--- config.mk ---
export PLATFORM = ihp-sg13g2
export DESIGN_NAME = down_counter_timer_flat
export DESIGN_NICKNAME = d
export VERILOG_FILES = /design/src/rtl/down_counter_timer_pkg.sv /design/src/rtl/down_counter_timer_if.sv /design/src/rtl/down_counter_timer_sub_n.sv /design/src/rtl/down_counter_timer.sv /design/src/flat_wrapper.sv
export SDC_FILE = /design/constraint.sdc
export NUM_CORES = 1
export LEC_CHECK = 0
export BUFFER_PORTS_ARGS = -buffer_cell sg13g2_buf_2
export CORE_AREA = 18 18 81 84
export CTS_CLUSTER_DIAMETER = 60
export DETAILED_ROUTE_END_ITERATION = 8
export DIE_AREA = 0 0 99 102
export PLACE_DENSITY_LB_ADDON = 0.1
export SETUP_SLACK_MARGIN = 0.2
export SKIP_CTS_REPAIR_TIMING = 1
export SLEW_MARGIN = 20
export SYNTH_ARGS = -nofsm -noshare
export SYNTH_HDL_FRONTEND = slang
export SYNTH_HIERARCHICAL = 1
export SYNTH_SLANG_ARGS = --single-unit
--- constraint.sdc ---
create_clock -name CLK -period 1.8 [get_ports CLK]
set_input_delay 0.18 -clock CLK [delete_from_list [all_inputs] [get_ports CLK]]
set_output_delay 0.18 -clock CLK [all_outputs]
set_load 0.01 [all_outputs]
--- src/rtl/down_counter_timer_pkg.sv ---
// Shared types and constants for the loadable down-counter/timer.
package down_counter_timer_pkg;

    typedef enum logic {
        IDLE = 1'b0,
        RUN  = 1'b1
    } state_t;

    localparam int DEF_WIDTH = 4;

endpackage

--- src/rtl/down_counter_timer_if.sv ---
// Load handshake, control and status bundle of the down-counter/timer.
interface down_counter_timer_if
    import down_counter_timer_pkg::*;
#(
    parameter int WIDTH = DEF_WIDTH
);
    logic [WIDTH-1:0] I;
    logic             LOAD_VALID;
    logic             LOAD_READY;
    logic             CE;
    logic             RELOAD;
    logic             ABORT;
    logic [WIDTH-1:0] O;
    logic             BUSY;
    logic             TC;

    modport master (
        output I, LOAD_VALID, CE, RELOAD, ABORT,
        input  LOAD_READY, O, BUSY, TC
    );

    modport slave (
        input  I, LOAD_VALID, CE, RELOAD, ABORT,
        output LOAD_READY, O, BUSY, TC
    );
endinterface

--- src/rtl/down_counter_timer_sub_n.sv ---
// Combinational WIDTH-bit decrementer, counterpart of the up-counter's adder.
module down_counter_timer_sub_n
    import down_counter_timer_pkg::*;
#(
    parameter int WIDTH = DEF_WIDTH
) (
    input  logic [WIDTH-1:0] a_i,
    output logic [WIDTH-1:0] y_o
);
    assign y_o = a_i - WIDTH'(1);
endmodule

--- src/rtl/down_counter_timer.sv ---
// Loadable down-counter with valid/ready load, count enable, abort,
// optional auto-reload and a registered one-cycle terminal-count pulse.
module down_counter_timer
    import down_counter_timer_pkg::*;
#(
    parameter int WIDTH = DEF_WIDTH
) (
    input  logic                 CLK,
    input  logic                 RESET,
    down_counter_timer_if.slave  bus
);
    state_t           state_q, state_d;
    logic [WIDTH-1:0] o_q, o_d;
    logic [WIDTH-1:0] period_q, period_d;
    logic             tc_q, tc_d;
    logic [WIDTH-1:0] dec;

    down_counter_timer_sub_n #(.WIDTH(WIDTH)) u_dec (
        .a_i (o_q),
        .y_o (dec)
    );

    always_comb begin
        state_d  = state_q;
        o_d      = o_q;
        period_d = period_q;
        tc_d     = 1'b0;
        unique case (state_q)
            IDLE: begin
                if (bus.LOAD_VALID) begin
                    o_d      = bus.I;
                    period_d = bus.I;
                    // A zero period fires immediately and never enters RUN.
                    if (bus.I != '0) state_d = RUN;
                    else             tc_d    = 1'b1;
                end
            end
            RUN: begin
                if (bus.ABORT) begin
                    o_d     = '0;
                    state_d = IDLE;
                end else if (bus.CE) begin
                    if (o_q == WIDTH'(1)) begin
                        tc_d = 1'b1;
                        if (bus.RELOAD) begin
                            o_d = period_q;
                        end else begin
                            o_d     = '0;
                            state_d = IDLE;
                        end
                    end else begin
                        o_d = dec;
                    end
                end
            end
            default: state_d = IDLE;
        endcase
    end

    always_ff @(posedge CLK) begin
        if (RESET) begin
            state_q  <= IDLE;
            o_q      <= '0;
            period_q <= '0;
            tc_q     <= 1'b0;
        end else begin
            state_q  <= state_d;
            o_q      <= o_d;
            period_q <= period_d;
            tc_q     <= tc_d;
        end
    end

    assign bus.O          = o_q;
    assign bus.TC         = tc_q;
    assign bus.BUSY       = (state_q == RUN);
    assign bus.LOAD_READY = (state_q == IDLE);
endmodule

--- src/flat_wrapper.sv ---
// flat-port wrapper written by rule: the top's interface ports become plain ports
module down_counter_timer_flat import down_counter_timer_pkg::*;
#(
    parameter int WIDTH = DEF_WIDTH
)
  (CLK, RESET, bus_I, bus_LOAD_VALID, bus_CE, bus_RELOAD, bus_ABORT, bus_LOAD_READY, bus_O, bus_BUSY, bus_TC);
  down_counter_timer_if #(.WIDTH(WIDTH)) bus_i ();
  input  logic CLK;
  input  logic RESET;
  input wire logic [$bits(bus_i.I)-1:0] bus_I;
  input wire logic [$bits(bus_i.LOAD_VALID)-1:0] bus_LOAD_VALID;
  input wire logic [$bits(bus_i.CE)-1:0] bus_CE;
  input wire logic [$bits(bus_i.RELOAD)-1:0] bus_RELOAD;
  input wire logic [$bits(bus_i.ABORT)-1:0] bus_ABORT;
  output wire logic [$bits(bus_i.LOAD_READY)-1:0] bus_LOAD_READY;
  output wire logic [$bits(bus_i.O)-1:0] bus_O;
  output wire logic [$bits(bus_i.BUSY)-1:0] bus_BUSY;
  output wire logic [$bits(bus_i.TC)-1:0] bus_TC;
  assign bus_i.I = bus_I;
  assign bus_i.LOAD_VALID = bus_LOAD_VALID;
  assign bus_i.CE = bus_CE;
  assign bus_i.RELOAD = bus_RELOAD;
  assign bus_i.ABORT = bus_ABORT;
  assign bus_LOAD_READY = bus_i.LOAD_READY;
  assign bus_O = bus_i.O;
  assign bus_BUSY = bus_i.BUSY;
  assign bus_TC = bus_i.TC;
  down_counter_timer #(.WIDTH(WIDTH)) u_core (.CLK(CLK), .RESET(RESET), .bus(bus_i));
endmodule
==> key figures <==
Die
  – # IOs: 17
  – Core ar.: 4010 um2
  – Starting Density: a little over a quarter
  – Std cell rows: 17
  – Die width: 99 um
  – Tapcells: 0
  – Die Ht: 102 um
  – Die ar.: slightly above 10,000 um2

Logic synthesis
  – Post-synthesis sequential area ratio: 46.00%
  – Dominant cell by count in the synthesized netlist: nand2_1
  – Synth area leaders: dfrbpq_1, a21oi_1, nand2_1
  – Largest family of logic cells by synthesized area: simple AND/OR/NAND/NOR gates
  – Post-synth top cells: nand2_1, a21oi_1, dfrbpq_1, inv_1
  – Post-synth top area cell: dfrbpq_1
  – Compound-cell area share of the yosys netlist: 21.11%
  – Avg Inst Size Synth: 14.59 um2
  – Multiplexer share of the synthesized area: 0%
  – Post-synth top area share: 46.00%
  – Number of synthesis warnings: 5
  – Simple-gate portion of the synthesized area: between 20 and 25%
  – Xor/xnor share of the synthesized area: ~2.7%
  – Library cells used by synthesis: 22
  – Post-synth top flop: dfrbpq_1
  – Netlist Area Pre-Place: roughly 1100 um2
  – Post-Syn Instances: 73
  – #FFs+latches synth: 10

Global route
  – First-pass GRT wire length: roughly 3500 um
  – Total global routing track utilization: between 3 and 4%
  – Vias in the first global route: 596
  – Initial antenna violation count: 0
  – Pin count of the biggest net entering global routing: 9
  – Congestion Overflow GR: 0

Routing
  – Pre-antenna DRT Iters: 2
  – Max layer used: Metal4
  – Iter 0 DRT Violations: 23
  – Vias: ~550
  – Wire per inst: 21.64 um
  – Metal3 wire len: between 900 and 1000 um
  – Detail Route Antenna Nets: 0
  – Routed WL: ~2200 um
  – Metal2 wire length: ~1200 um
  – DR vias/cell: 5.363
  – Drc violations: 0
  – Routed Metal4 length: 2 um

Clock tree
  – TritonCTS buffer count: 3
  – TritonCTS clock tree: done
  – Clk root buf: buf_2
  – Clk slew on worst S/H paths: roughly 0.060 ns
  – Insertion delay to the later sink of the worst-skew pair: about 0.16 ns
  – Longest Clk Path Bufs: 2
  – H-tree levels: 1
  – Clk sink count: 10

STA
  – Worst setup margin: 0.7395 ns
  – TNS Setup: 0 ns
  – Slew margin rel.: between 90% and 100%
  – Max-slew violations: 0
  – RSZ-0062 raised after global routing: false
  – Final setup viols: 0
  – Fin crit period: between 1 and 1.5 ns
  – Period utilization: 58.92%
  – Final Hold Fails: 0
  – Worst Tran Pin Value: 0.2112 ns
  – Max Fclk: 942.9 MHz
  – Worst Skew: about 0.0025 ns
  – Max-fanout violation count: 0

Placement
  – Dpl cells: approximately 100
  – Setup Slack @ Placement: 0.7571 ns
  – IO buf count: 16
  – Final Wtd Congestion: 0.4775
  – Hpwl dp: 1781 um

Finish
  – Antenna Cells: 0
  – Share of layout cells above drive strength 1: 22.55%
  – Layout Utilization: 32.67%
  – Post-Layout Cell Count: roughly 100
  – Layout area overhead: 23.00%
  – Fillers: between 200 and 300
  – Nets: 114

Job
  – Maxcap violations: 0

Setup path
  – Worst EP arrival: ~1.1 ns
  – Critical Path End Type: flop
  – Data required time of the worst path: 1.82 ns
  – Peak fanout along the critical path: 7
  – CP Launch Type: flop
  – WS Path Type: flop to flop

Power
  – Pwr per Cell Area: 372.0 nW/um2
  – LEAKAGE: 169.9 nW
  – Max IR drop VDD: ~0.0014 V

Worst hold path
  – HP Class: input pin to flop

Run status
  – Status: finished clean
==> worst max-delay path, stage by stage (launching register included) <==
cell      delay, ns
dfrbpq_1       0.27
nor2b_1        0.18
and4_2         0.24
a21oi_1        0.08
a221oi_1       0.15
==> path summary, 6_finish.rpt <==
check,start,slack [ns],endpoint,cells after the start
max,u_core/bus.O[0],0.74,u_core/bus.O[0],4
min,RESET,0.16,u_core/period_q[1],2
max reg2reg,u_core/bus.O[0],0.74,u_core/bus.O[0],4
min reg2reg,u_core/period_q[1],0.31,u_core/period_q[1],2
==> report_power, final <==
group	switching [W]	total, W	internal [W]
Combinational	0.0000418	0.0000754	0.0000336
Sequential	0.0000108	0.000329	0.000318
Clock	0.0000499	0.0000833	0.0000333
Total	0.000103	0.000487	0.000385
==> state kept, by name, indices dropped and copies added (netlist names) <==
register,cells
u_core/bus.TC,1
u_core/bus.BUSY,1
u_core/bus.O,4
u_core/period_q,4
==> cells in the final DEF (no fill, tap or decap), types with 2 or more instances in the layout <==
master | netlist | final
a21oi_1 | 10 | 10
a221oi_1 | 4 | 4
a22oi_1 | 4 | 4
buf_1 | 2 | 3
buf_2 | 0 | 19
dfrbpq_1 | 10 | 10
inv_1 | 10 | 10
nand2_1 | 11 | 11
nand2b_1 | 3 | 3
nand3_1 | 4 | 4
nor2b_1 | 2 | 2
o21ai_1 | 2 | 2
tiehi | 1 | 10
==> routing by layer <==
layer,track usage (%),vias to the layer above
Metal1,-,308
Metal3,5.463,2
Metal2,7.851,237
Metal5,0,-
Metal4,0,0
==> logic make-up (layout without fill, tap and decap cells) <==
logic type	count (synthesis)	after routing
compound gates	21	21
xor+xnor	2	2
buf+inv	12	32
flops	10	10
other cells	1	10
simple gates	27	27
==> cell type report <==
| class | instances | area, um2 | share of cell area (%) |
|---|---|---|---|
| sequential | 10 | 489.9 | 37.40 |
| tie | 10 | 72.58 | 5.540 |
| clock buffer | 3 | 27.22 | 2.078 |
| multi-input combinational | 50 | 499.0 | 38.09 |
| inverter | 10 | 54.43 | 4.155 |
| timing repair buffer | 19 | 166.9 | 12.74 |
==> stage by stage <==
stage,total power [W],area (um2),hold WS [ns]
2_1_floorplan,0.0003792,1130,0.2784
3_3_place_gp,0.0004107,1283,0.3018
3_5_place_dp,0.0004100,1283,0.2973
4_1_cts,0.0004914,1310,0.1570
5_1_grt,0.0005131,1310,0.1475
6_report,0.0004873,1310,0.1585
(Power assumes the default switching activity.)
